## config.mk

```make
export PLATFORM = asap7
export DESIGN_NAME = dms_buf
export DESIGN_NICKNAME = d
export VERILOG_FILES = /design/src/rtl/dms_pkg.sv /design/src/rtl/dms_slot.sv /design/src/rtl/dms_buf.sv
export SDC_FILE = /design/constraint.sdc
export NUM_CORES = 1
export LEC_CHECK = 0
export ABC_AREA = 1
export BUFFER_PORTS_ARGS = -buffer_cell BUFx2_ASAP7_75t_R
export CELL_PAD_IN_SITES_DETAIL_PLACEMENT = 1
export CELL_PAD_IN_SITES_GLOBAL_PLACEMENT = 1
export CORE_AREA = 1 1 8.1 8.3
export CORNER = WC
export CTS_BUF_LIST = BUFx2_ASAP7_75t_R BUFx4_ASAP7_75t_R BUFx8_ASAP7_75t_R
export CTS_CLUSTER_SIZE = 14
export DETAILED_ROUTE_END_ITERATION = 7
export DIE_AREA = 0 0 9.1 9.3
export GPL_TIMING_DRIVEN = 0
export PLACE_DENSITY_LB_ADDON = 0.1
export SLEW_MARGIN = 20
export SYNTH_ARGS = -nofsm -noshare
export SYNTH_HDL_FRONTEND = slang
export SYNTH_HIERARCHICAL = 1
export SYNTH_MINIMUM_KEEP_SIZE = 0
export SYNTH_SLANG_ARGS = --single-unit
```

## constraint.sdc

```tcl
# times in ps, capacitances in fF
create_clock -name clk -period 360 [get_ports clk]
set_clock_uncertainty 15 [all_clocks]
set_input_delay 90 -clock clk [delete_from_list [all_inputs] [get_ports clk]]
set_output_delay 90 -clock clk [all_outputs]
set_load 2 [all_outputs]
```

## src/rtl/dms_pkg.sv

```systemverilog
// dms_pkg -- shared constants and helpers for the dms_buf demultiplexing buffer.
//   DEF_WIDTH    : default data width per channel
//   DEF_CHANNELS : default number of output channels
//   ERRCNT_W     : width of the optional out-of-range word counter
//   calc_aw()    : address width needed to index a given channel count
package dms_pkg;

  localparam int DEF_WIDTH    = 1;
  localparam int DEF_CHANNELS = 7;
  localparam int ERRCNT_W     = 8;

  // Address width for n channels; a single channel still needs one bit.
  function automatic int calc_aw(input int n);
    return (n > 1) ? $clog2(n) : 1;
  endfunction

endpackage

```

## src/rtl/dms_slot.sv

```systemverilog
// dms_slot -- one-entry channel buffer (valid bit plus data register).
// Ports:
//   clk       : clock, rising edge
//   rst       : synchronous active-high reset, clears valid and data
//   fill      : load fill_data this edge (takes precedence over drain)
//   fill_data : word to load
//   drain     : consumer takes the word this edge
//   valid     : buffer holds a word
//   data      : buffered word (kept after a drain)
module dms_slot #(
  parameter int WIDTH = 1
) (
  input  logic             clk,
  input  logic             rst,
  input  logic             fill,
  input  logic [WIDTH-1:0] fill_data,
  input  logic             drain,
  output logic             valid,
  output logic [WIDTH-1:0] data
);

  // A simultaneous fill and drain replaces the word and keeps valid high;
  // a lone drain only clears valid so the last word stays visible.
  always_ff @(posedge clk) begin
    if (rst) begin
      valid <= 1'b0;
      data  <= '0;
    end else if (fill) begin
      valid <= 1'b1;
      data  <= fill_data;
    end else if (drain) begin
      valid <= 1'b0;
    end
  end

endmodule

```

## src/rtl/dms_buf.sv

```systemverilog
// dms_buf -- routes a single input stream to CHANNELS one-entry output buffers
// selected by in_adr. Out-of-range addresses are accepted, dropped and flagged.
// Optional feature: define DMS_BUF_ERRCNT_EN to add err_cnt, a saturating
// count of accepted out-of-range words.
// Ports:
//   clk, rst  : clock and synchronous active-high reset
//   in_valid  : input word present
//   in_ready  : word accepted this cycle (combinational from in_adr)
//   in_data   : input word
//   in_adr    : destination channel index
//   out_valid : per-channel buffer full
//   out_ready : per-channel consumer accepts
//   out_data  : channel k at bits [k*WIDTH +: WIDTH]
//   err_cnt   : (DMS_BUF_ERRCNT_EN only) out-of-range word count, saturating
//   err       : sticky out-of-range flag
module dms_buf
  import dms_pkg::*;
#(
  parameter  int WIDTH    = DEF_WIDTH,
  parameter  int CHANNELS = DEF_CHANNELS,
  localparam int AW       = calc_aw(CHANNELS)
) (
  input  logic                      clk,
  input  logic                      rst,
  input  logic                      in_valid,
  output logic                      in_ready,
  input  logic [WIDTH-1:0]          in_data,
  input  logic [AW-1:0]             in_adr,
  output logic [CHANNELS-1:0]       out_valid,
  input  logic [CHANNELS-1:0]       out_ready,
  output logic [CHANNELS*WIDTH-1:0] out_data,
`ifdef DMS_BUF_ERRCNT_EN
  output logic [ERRCNT_W-1:0]       err_cnt,
`endif
  output logic                      err
);

  logic                in_range;
  logic                sel_busy;
  logic                accept;
  logic                oor_accept;
  logic [CHANNELS-1:0] fill;
  logic [CHANNELS-1:0] drain;

  // Decode by comparing against every channel index rather than indexing
  // out_valid with in_adr, so addresses beyond CHANNELS-1 never index out of
  // range; they simply match nothing and leave the input ready.
  always_comb begin
    in_range = 1'b0;
    sel_busy = 1'b0;
    fill     = '0;
    for (int k = 0; k < CHANNELS; k++) begin
      if (in_adr == AW'(k)) begin
        in_range = 1'b1;
        sel_busy = out_valid[k] & ~out_ready[k];
        fill[k]  = accept;
      end
    end
  end

  assign in_ready   = ~sel_busy;
  assign accept     = in_valid & in_ready;
  assign oor_accept = accept & ~in_range;
  assign drain      = out_valid & out_ready;

  for (genvar g = 0; g < CHANNELS; g++) begin : g_slot
    dms_slot #(
      .WIDTH (WIDTH)
    ) u_slot (
      .clk       (clk),
      .rst       (rst),
      .fill      (fill[g]),
      .fill_data (in_data),
      .drain     (drain[g]),
      .valid     (out_valid[g]),
      .data      (out_data[g*WIDTH +: WIDTH])
    );
  end

  always_ff @(posedge clk) begin
    if (rst) begin
      err <= 1'b0;
    end else if (oor_accept) begin
      err <= 1'b1;
    end
  end

`ifdef DMS_BUF_ERRCNT_EN
  logic [ERRCNT_W-1:0] cnt;

  always_ff @(posedge clk) begin
    if (rst) begin
      cnt <= '0;
    end else if (oor_accept && (cnt != '1)) begin
      cnt <= cnt + 1'b1;
    end
  end

  assign err_cnt = cnt;
`endif

endmodule

```

==> results of run 1 <==
metrics by stage:
stage / TNS [ps] / hold slack, ps
final: -704 / 59.6
after global routing: -997 / 60.1
after CTS: -779 / 60.1
after detailed placement: -684 / 64.5
after global placement: -666 / 63.6
after floorplan: -474 / 60.1
routing by layer:
layer	wire (um)	vias to the layer above
M3	139	47
M1	-	470
M5	17	0
M4	25	19
M2	102	527
M7	0	-
M6	0	0
cell usage in the layout (no fill, tap or decap), drive strengths merged, types with 3 or more instances in the layout:
cell	count
DFFHQN	15
NAND3	4
INV	38
AND2	7
AOI21	15
NOR3	3
NAND2	29
BUF	41
AND3	5
NOR2	14
sequential cells by signal, indices dropped and copies added (netlist names):
| signal | count |
|---|---|
| g_slot.u_slot/data | 7 |
| g_slot.u_slot/valid | 7 |
| err | 1 |
report_power, final:
group          switching (W)   total, W  internal [W]
registers        0.000000981  0.0000412     0.0000402
clock network      0.0000129  0.0000217    0.00000879
logic              0.0000118  0.0000214    0.00000927
final timing paths:
kind,start,endpoint,cells past startpoint
hold reg to reg,err,err,1
setup reg to reg,g_slot[6].u_slot/valid,g_slot[5].u_slot/data,12
hold / removal,in_data,g_slot[4].u_slot/data,3
setup / recovery,g_slot[5].u_slot/valid,in_ready,7
area by class of cell:
type,instances,area share [%]
sequential,15,19.9
buffer,4,3.92
inverter,38,13.2
clock buffer,4,1.33
tap,52,6.90
timing repair buffer,33,12.1
multi-input combinational,79,42.6
synth_stat cells:
| cell type | count |
|---|---|
| NOR3x1 | 3 |
| BUFx12f | 2 |
| AOI21x1 | 15 |
| AOI22x1 | 1 |
| NAND2x2 | 15 |
| NAND3x1 | 4 |
| DFFHQNx1 | 15 |
| AND4x2 | 1 |
| NOR2x1 | 12 |
| INVx5 | 1 |
| INVx1 | 9 |
| NOR2x2 | 2 |
| AND2x2 | 7 |
| INVx3 | 7 |
| AND3x1 | 5 |
| BUFx6f | 1 |
| NAND2x1 | 14 |
| INVx4 | 21 |
| BUFx2 | 1 |
logic make-up after synthesis:
kind of cell | after synthesis
AO/OA/AOI/OAI | 16
AND/OR/NAND/NOR | 63
flip-flops | 15
buffers and inverters | 42
worst min-delay path, stage by stage:
cell and delay [ps]:
BUFx2 37, NAND2x1 22, AOI21x1 16
what timing repair did:
action	4_1_cts	5_1_grt
pin swaps	8	5
setup endpoints to repair	15	23
resized for setup	6	11
setup buffers	8	2
==> reports/summary.txt, run 1 <==
Reg area = 4.37 um^2
Worst Max-Slew Pin Slew = 144 ps
Slew Limit Fails = 0
Mapped Cells = 136
CTS Buf Count = 3
minimum clock period = 422 ps
IO Port Bufs = 25
Syn Nets = 150
max cap viols = 0
worst path cell trace = INVx4, NAND2x2, NOR2x1, NOR2x1, NAND2x1, NOR2x2, BUFx6f
pin count of the biggest net entering global routing = 16
Post-CTS Hold Buffers = 0
total number of vias = 1063
simple-gate share of the synthesized area = 41.7%
Yosys reg bits = 15
Yosys top cell area share = 25.9%
register area share after synthesis = 25.9%
Placement Cell Area = 20.7 um^2
Top delay family on crit path = simple AND/OR/NAND/NOR gates
Critical Path Start Type = flop
Place WS = -59.1 ps
xor/xnor cell area share of the yosys netlist = 0%
period utilization = 117%
cell area after layout = 22.0 um^2
CP max-delay cell = DFFHQNx1
most used routing layer = M3
leading area contributor after synthesis = DFFHQNx1
final wirelength = 284 um
crit path max fanout = 2
Reg2Reg Setup Slack = -59 ps
Worst-Skew Late Latency = 64 ps
hpwl dp = 237 um
Layout Nets = 188
setup ws final = -61.8 ps
die height = 9.30 um
clock-pin slew on the worst setup and hold paths = 45 ps
dpl cells = 213
violated checks = setup timing
starting density of the core = 34.0%
standard-cell rows = 26
DRC Markers = 0
Multi-input gate area = 9.36 um^2
maximum clock rate = 2.37 GHz
M2 track demand over resource = 9.08%
Yosys warning count = 39
complex-gate fraction of the synthesized area = 11.2%
fillcell total = 333
CTS Sinks = 15
Root Buffer = BUFx2
DR pass1 iterations = 2
Tot Pwr = 0.0000843 W
Post-Syn Area per Cell = 0.124 um^2
DRT iter0 DRCs = 1
vias per cell = 4.72
area grow syn2layout = 30.0%
status = finished, violations left
Post-Synthesis Cell Area = 16.9 um^2
crit path kind = reg2out
worst hold path type = in2reg
M3 Resource Use GR = 9.47%
Inserted Diodes = 0
max_slew headroom = 55.0%
H-tree lvl count = 1
slowest stage delay, CP = 98 ps
wire length per cell = 1.26 um
CP most frequent cell = NOR2x1
RePlAce Congestion = 0.506
first-pass GRT wire length = 494 um
layout cell share with drive strength beyond 1 = 62.4%
leakage = 330 nW
CP Data Arrival Time = 317 ps
Cell variety after synth = 19
post-route ant nets = 0
Placeable Area = 49.7 um^2
Die X = 9.10 um
die outline area = 84.6 um^2
adder-cell area share of the yosys netlist = 0%
count of final hold-check violations = 0
Critical path buffers and inverters = 2
vias in the first global route = 1190
Total GRT Usage = 4.71%
RSZ-0062 raised after global routing = yes
M4 Usage GRT = 2.16%
CTS tree = built
CTS Buffer Depth = 2
CP endpoint kind = primary output
Peak VDD IR = 1.02 mV
utilization after layout = 44.2%
Layout Cells excl Fill = 225
worst endpoint required time = 255 ps
largest family of logic cells by synthesized area = simple AND/OR/NAND/NOR gates
IO Pins = 30
PwrDens = 3840 nW/um^2
# setup viols final = 15
gr ovfl total = 0
Synth area leaders = DFFHQNx1 26%, NAND2x2 13%, INVx4 11%
No activity file was read; power rests on OpenSTA's default activity.
==> run 2, diff against run 1 <==
--- a/config.mk
+++ b/config.mk
@@ -9,12 +9,13 @@
 export BUFFER_PORTS_ARGS = -buffer_cell BUFx2_ASAP7_75t_R
 export CELL_PAD_IN_SITES_DETAIL_PLACEMENT = 1
 export CELL_PAD_IN_SITES_GLOBAL_PLACEMENT = 1
-export CORE_AREA = 1 1 8.1 8.3
+export CORE_AREA = 1 1 7 9.6
 export CORNER = WC
 export CTS_BUF_LIST = BUFx2_ASAP7_75t_R BUFx4_ASAP7_75t_R BUFx8_ASAP7_75t_R
 export CTS_CLUSTER_SIZE = 14
 export DETAILED_ROUTE_END_ITERATION = 7
-export DIE_AREA = 0 0 9.1 9.3
+export DIE_AREA = 0 0 8 10.6
+export GPL_ROUTABILITY_DRIVEN = 1
 export GPL_TIMING_DRIVEN = 0
 export PLACE_DENSITY_LB_ADDON = 0.1
 export SLEW_MARGIN = 20
==> run 2 against run 1 <==
The flow still finishes with violations (setup timing). Clock power about the same. Highest routed layer unchanged. Core utilization grew 0.24 points. Critical path type unchanged. Power shrank 0.18%. Critical path depth stayed put. Final cell count up 4.4%. Die area increased by 0.20%. Critical endpoint unchanged. Combinational power about the same.
==> reports/summary.txt, run 2 (synthesis results as in run 1) <==
status = finished, violations left
violated checks = setup timing
CP max-delay cell = DFFHQNx1
max_slew headroom = 54.3%
Peak VDD IR = 0.734 mV
CTS Sinks = 15
IO Port Bufs = 25
RePlAce Congestion = 0.498
Total GRT Usage = 4.59%
Worst Max-Slew Pin Slew = 146 ps
CP endpoint = in_ready
Sw Share = 30.5%
Placeable Area = 49.7 um^2
layout cell share with drive strength beyond 1 = 60.7%
post-route ant nets = 0
area grow syn2layout = 30.9%
CTS tree = built
RSZ-0062 raised after global routing = yes
hpwl dp = 230 um
leakage = 325 nW
CTS Buf Count = 3
minimum clock period = 425 ps
most common cell after layout, fill and taps aside = BUFx2
utilization after layout = 44.5%
Crit path depth = 7
die outline area = 84.8 um^2
standard-cell rows = 31
Die X = 8 um
HP Start = in_data
# setup viols final = 15
worst hold path type = in2reg
Root Buffer = BUFx2
worst path cell trace = INVx4, INVx2, NOR2x1, NAND3x1, NAND3x1, NOR2x2, BUFx6f
worst reg2reg path depth = 12
CP endpoint kind = primary output
Reg area = 4.37 um^2
CTS Buffer Depth = 2
slowest stage delay, CP = 98 ps
Top delay family on crit path = flip-flops
Slew Limit Fails = 0
maximum clock rate = 2.35 GHz
vias per cell = 4.45
Top Registers = g_slot.u_slot/data x7, g_slot.u_slot/valid x7, err x1
Inserted Diodes = 0
wire length per cell = 1.20 um
Psw = 0.0000257 W
Worst-Skew Late Latency = 66 ps
total number of vias = 1045
Reg2Reg Setup Slack = -60 ps
Critical path buffers and inverters = 3
cell-internal power = 0.0000581 W
count of final hold-check violations = 0
starting density of the core = 34.0%
first-pass GRT wire length = 494 um
vias in the first global route = 1206
die height = 10.6 um
origin of the worst setup path = g_slot[6].u_slot/valid
combinational power share = 25.0%
Flop pwr share = 48.9%
clock-pin slew on the worst setup and hold paths = 46 ps
IO Pins = 30
DR pass1 iterations = 2
cell area after layout = 22.1 um^2
pin count of the biggest net entering global routing = 16
clock network power share = 26.0%
capturing point of the worst reg2reg path = g_slot[5].u_slot/data
Multi-input gate area = 9.30 um^2
crit path max fanout = 2
Placement Cell Area = 21.0 um^2
H-tree lvl count = 1
PwrDens = 3800 nW/um^2
Post-CTS Hold Buffers = 0
setup ws final = -64.7 ps
fillcell total = 362
Critical Path Start Type = flop
Tot Pwr = 0.0000841 W
period utilization = 118%
most frequent cells in the layout = 28 x BUFx2, 21 x INVx4, 16 x NAND2x2
worst endpoint required time = 255 ps
Critical R2R Launch = g_slot[6].u_slot/valid
gr ovfl total = 0
DRC Markers = 0
crit path kind = reg2out
final wirelength = 283 um
CP Data Arrival Time = 320 ps
max cap viols = 0
DRT iter0 DRCs = 19
Layout Nets = 188
CP most frequent cell = NAND3x1
==> run 2: cell count changes in the layout (fill, tap and decap cells not counted) <==
cell,previous run,this run
BUFx3,8,9
BUFx6f,2,1
INVx1,5,7
INVx2,4,2
NAND2x1,12,13
NAND2x2,17,16
==> run 2: per-layer routing <==
layer | part of all wire (%) | wire length [um] | vias up | GRT usage, %
M7 | 0 | 0 | - | 0
M6 | 0 | 0 | 0 | 0
M5 | 5.7 | 16 | 0 | 2.39
M4 | 5.7 | 16 | 17 | 1.38
M3 | 48 | 136 | 33 | 9.60
M2 | 40 | 112 | 526 | 8.99
M1 | - | - | 469 | -
==> run 2: worst min-delay path by stage <==
stage / to / slack, ps / cells after the start
6_report: g_slot[6].u_slot/data / 58 / 3
5_1_grt: g_slot[4].u_slot/data / 60 / 3
4_1_cts: g_slot[4].u_slot/data / 60 / 3
3_5_place_dp: err / 65 / 1
3_3_place_gp: err / 64 / 1
2_1_floorplan: err / 60 / 1
==> run 2: through the flow <==
stage / TNS, ps / setup WS [ps] / hold WS [ps] / std cells
after global placement: -645 / -56.5 / 64.3 / 223
after CTS: -743 / -66.2 / 59.6 / 235
after floorplan: -474 / -46.6 / 60.1 / 136
after detailed placement: -658 / -56.8 / 65.0 / 223
after global routing: -959 / -77.1 / 60.2 / 235
final: -701 / -64.7 / 58.2 / 235
==> run 2: power groups by stage <==
stage / combinational [W] / sequential (W) / clock, W
2_1_floorplan: 0.0000148 / 0.0000428 / 0
3_3_place_gp: 0.0000199 / 0.0000428 / 0
3_5_place_dp: 0.0000201 / 0.0000429 / 0
4_1_cts: 0.0000211 / 0.0000412 / 0.0000227
5_1_grt: 0.0000223 / 0.0000412 / 0.0000236
6_report: 0.0000211 / 0.0000412 / 0.0000219
==> run 2: worst register-to-register path, delay by kind of cell, from the launching register on <==
family | cells | stage delay [ps]
buffers and inverters | 4 | 96
DFF | 1 | 98
AOI/OAI and AO/OA | 1 | 16
and+or+nand+nor | 7 | 171
==> run 2: repair_timing <==
action / CTS / global route
gates cloned: 0 / 0
resized for setup: 5 / 8
endpoints found under the setup margin: 15 / 23
setup buffers: 8 / 1
pin swaps: 8 / 1
==> run 2: layout make-up <==
class / instances / share of cell area (%)
plain buffers: 4 / 3.89
clock buffers: 4 / 1.32
inverters: 38 / 13.0
multi-input cells: 79 / 42.1
flip-flops and latches: 15 / 19.8
well taps: 62 / 8.17
repair buffers: 33 / 11.8
==> run 3, diff against run 2 <==
--- a/config.mk
+++ b/config.mk
@@ -17,7 +17,8 @@
 export DIE_AREA = 0 0 8 10.6
 export GPL_ROUTABILITY_DRIVEN = 1
 export GPL_TIMING_DRIVEN = 0
-export PLACE_DENSITY_LB_ADDON = 0.1
+export PLACE_DENSITY = 0.76
+export REMOVE_ABC_BUFFERS = 1
 export SLEW_MARGIN = 20
 export SYNTH_ARGS = -nofsm -noshare
 export SYNTH_HDL_FRONTEND = slang
==> constraint.sdc (replaced) <==
# times in ps, capacitances in fF
create_clock -name clk -period 360 [get_ports clk]
set_clock_uncertainty 15 [all_clocks]
set_input_delay 90 -clock clk [delete_from_list [all_inputs] [get_ports clk]]
set_output_delay 90 -clock clk [all_outputs]
set_load 5 [all_outputs]
==> run 3 against run 2 <==
The run still ends with setup timing unresolved. First-iteration DRC count increased by 37%. Sequential share of layout area decreased by 0.56 points. Combinational power increased by 9%. Critical path type unchanged. Global-route usage increased by 0.22 points. Clock power decreased by 2%. Worst setup slack got worse by 2.0 ps. Via count increased by 2.3%. Core utilization increased by 1.3 points. Sequential power about the same.
==> reports/summary.txt, run 3 (synthesis results as in run 1) <==
area grow syn2layout = 34.7%
IO Pins = 30
CTS tree = built
count of final hold-check violations = 0
CP max-delay cell = DFFHQNx1
period utilization = 119%
M3 Resource Use GR = 10.9%
most common cell after layout, fill and taps aside = BUFx2
Worst Max-Slew Pin Slew = 143 ps
CTS Buffer Depth = 2
worst hold path type = in2reg
RePlAce Congestion = 0.491
crit path max fanout = 2
fillcell total = 349
CTS Buf Count = 3
Placement Cell Area = 20.1 um^2
final wirelength = 297 um
CP endpoint kind = primary output
Root Buffer = BUFx2
RSZ-0062 raised after global routing = yes
leakage = 354 nW
Die X = 8 um
worst path cell trace = INVx4, NAND2x2, NOR2x1, NOR2x1, NAND2x1, NOR2x2, BUFx6f
Peak VDD IR = 0.849 mV
total number of vias = 1069
Slew Limit Fails = 0
setup ws final = -66.7 ps
Layout Nets = 190
Post-CTS Hold Buffers = 0
cell area after layout = 22.8 um^2
vias in the first global route = 1194
Critical Path Start Type = flop
first-pass GRT wire length = 523 um
CP Data Arrival Time = 322 ps
max_slew headroom = 55.3%
worst endpoint required time = 255 ps
standard-cell rows = 31
CP most frequent cell = NOR2x1
Worst-Skew Late Latency = 64 ps
# setup viols final = 16
die height = 10.6 um
Placeable Area = 49.7 um^2
Fin Hold WS = 59.5 ps
IO Port Bufs = 29
maximum clock rate = 2.34 GHz
most used routing layer = M3
Top delay family on crit path = simple AND/OR/NAND/NOR gates
starting density of the core = 34.0%
DR pass1 iterations = 2
vias per cell = 4.51
max cap viols = 0
DRT iter0 DRCs = 26
clock-pin slew on the worst setup and hold paths = 43 ps
most frequent cells in the layout = 23 x BUFx2, 21 x INVx4, 18 x NAND2x2
CTS Sinks = 15
Total GRT Usage = 4.81%
utilization after layout = 45.8%
post-route ant nets = 0
H-tree lvl count = 1
slowest stage delay, CP = 97 ps
crit path kind = reg2out
wire length per cell = 1.25 um
violated checks = setup timing
pin count of the biggest net entering global routing = 16
Critical path buffers and inverters = 2
M2 track demand over resource = 8.84%
Top Registers = g_slot.u_slot/data x7, g_slot.u_slot/valid x7, err x1
hpwl dp = 238 um
DRC Markers = 0
status = finished, violations left
layout cell share with drive strength beyond 1 = 62.9%
PwrDens = 3770 nW/um^2
Inserted Diodes = 0
gr ovfl total = 0
die outline area = 84.8 um^2
M4 Usage GRT = 1.81%
minimum clock period = 427 ps
-- run 3: changes by cell type in the layout (fill, tap and decap cells not counted), moves of 3 or more --
| cell | delta |
|---|---|
| AND3x4 | +4 |
| BUFx12f | -3 |
| AND3x2 | -4 |
| BUFx6f | +7 |
| BUFx2 | -5 |
-- run 3: layout make-up --
class | instances | area [um^2] | area share, %
flip-flops and latches | 15 | 4.37 | 19.2
multi-input cells | 79 | 9.75 | 42.9
inverters | 38 | 2.90 | 12.7
repair buffers | 39 | 3.63 | 16.0
clock buffers | 4 | 0.292 | 1.28
well taps | 62 | 1.81 | 7.94
-- run 3: power breakdown --
group | internal [W] | total [W] | switching (W)
combinational | 0.00000913 | 0.0000231 | 0.0000137
clock | 0.00000879 | 0.0000215 | 0.0000127
sequential | 0.0000402 | 0.0000412 | 0.000000989
-- run 3: per-layer routing --
layer  wire (um)  up-vias  part of all wire (%)
M7             0        -                     0
M6             0        0                     0
M5            12        0                   4.0
M4            21       16                   7.1
M3           163       35                    55
M2            99      544                    33
M1             -      474                     -
-- run 3: final timing paths --
kind                                              from               endpoint  slack [ps]  cells after the start
worst max register to register  g_slot[3].u_slot/valid  g_slot[4].u_slot/data         -50                     12
worst min-delay path                           in_data  g_slot[6].u_slot/data          59                      3
worst max-delay path            g_slot[4].u_slot/valid               in_ready         -67                      7
worst min register to register                     err                    err          65                      1
-- run 3: metrics by stage --
stage               TNS, ps   power, W  cells  setup slack [ps]
floorplan              -542  0.0000547    132             -56.2
finish                 -520  0.0000858    237             -66.7
global placement      -1341  0.0000619    223             -96.1
detailed placement    -1423  0.0000622    223              -100
CTS                    -739  0.0000858    238             -73.6
global route           -775  0.0000883    237             -80.2
-- run 3: timing repair --
action / in CTS / in global routing
pin swaps: 10 / 5
endpoints found under the setup margin: 15 / 23
setup buffers: 11 / 1
gates resized for setup: 40 / 17
-- run 3: worst reg2reg max path, stage delays in order (launching register included) --
cell and delay (ps):
DFFHQNx1 97, INVx4 17, INVx1 15, NOR2x1 18
AOI22x1 20, NAND2x1 33, NOR2x2 24, BUFx3 44
NAND2x2 32, NOR2x2 28, INVx4 17, NAND2x2 13
AOI21x1 16
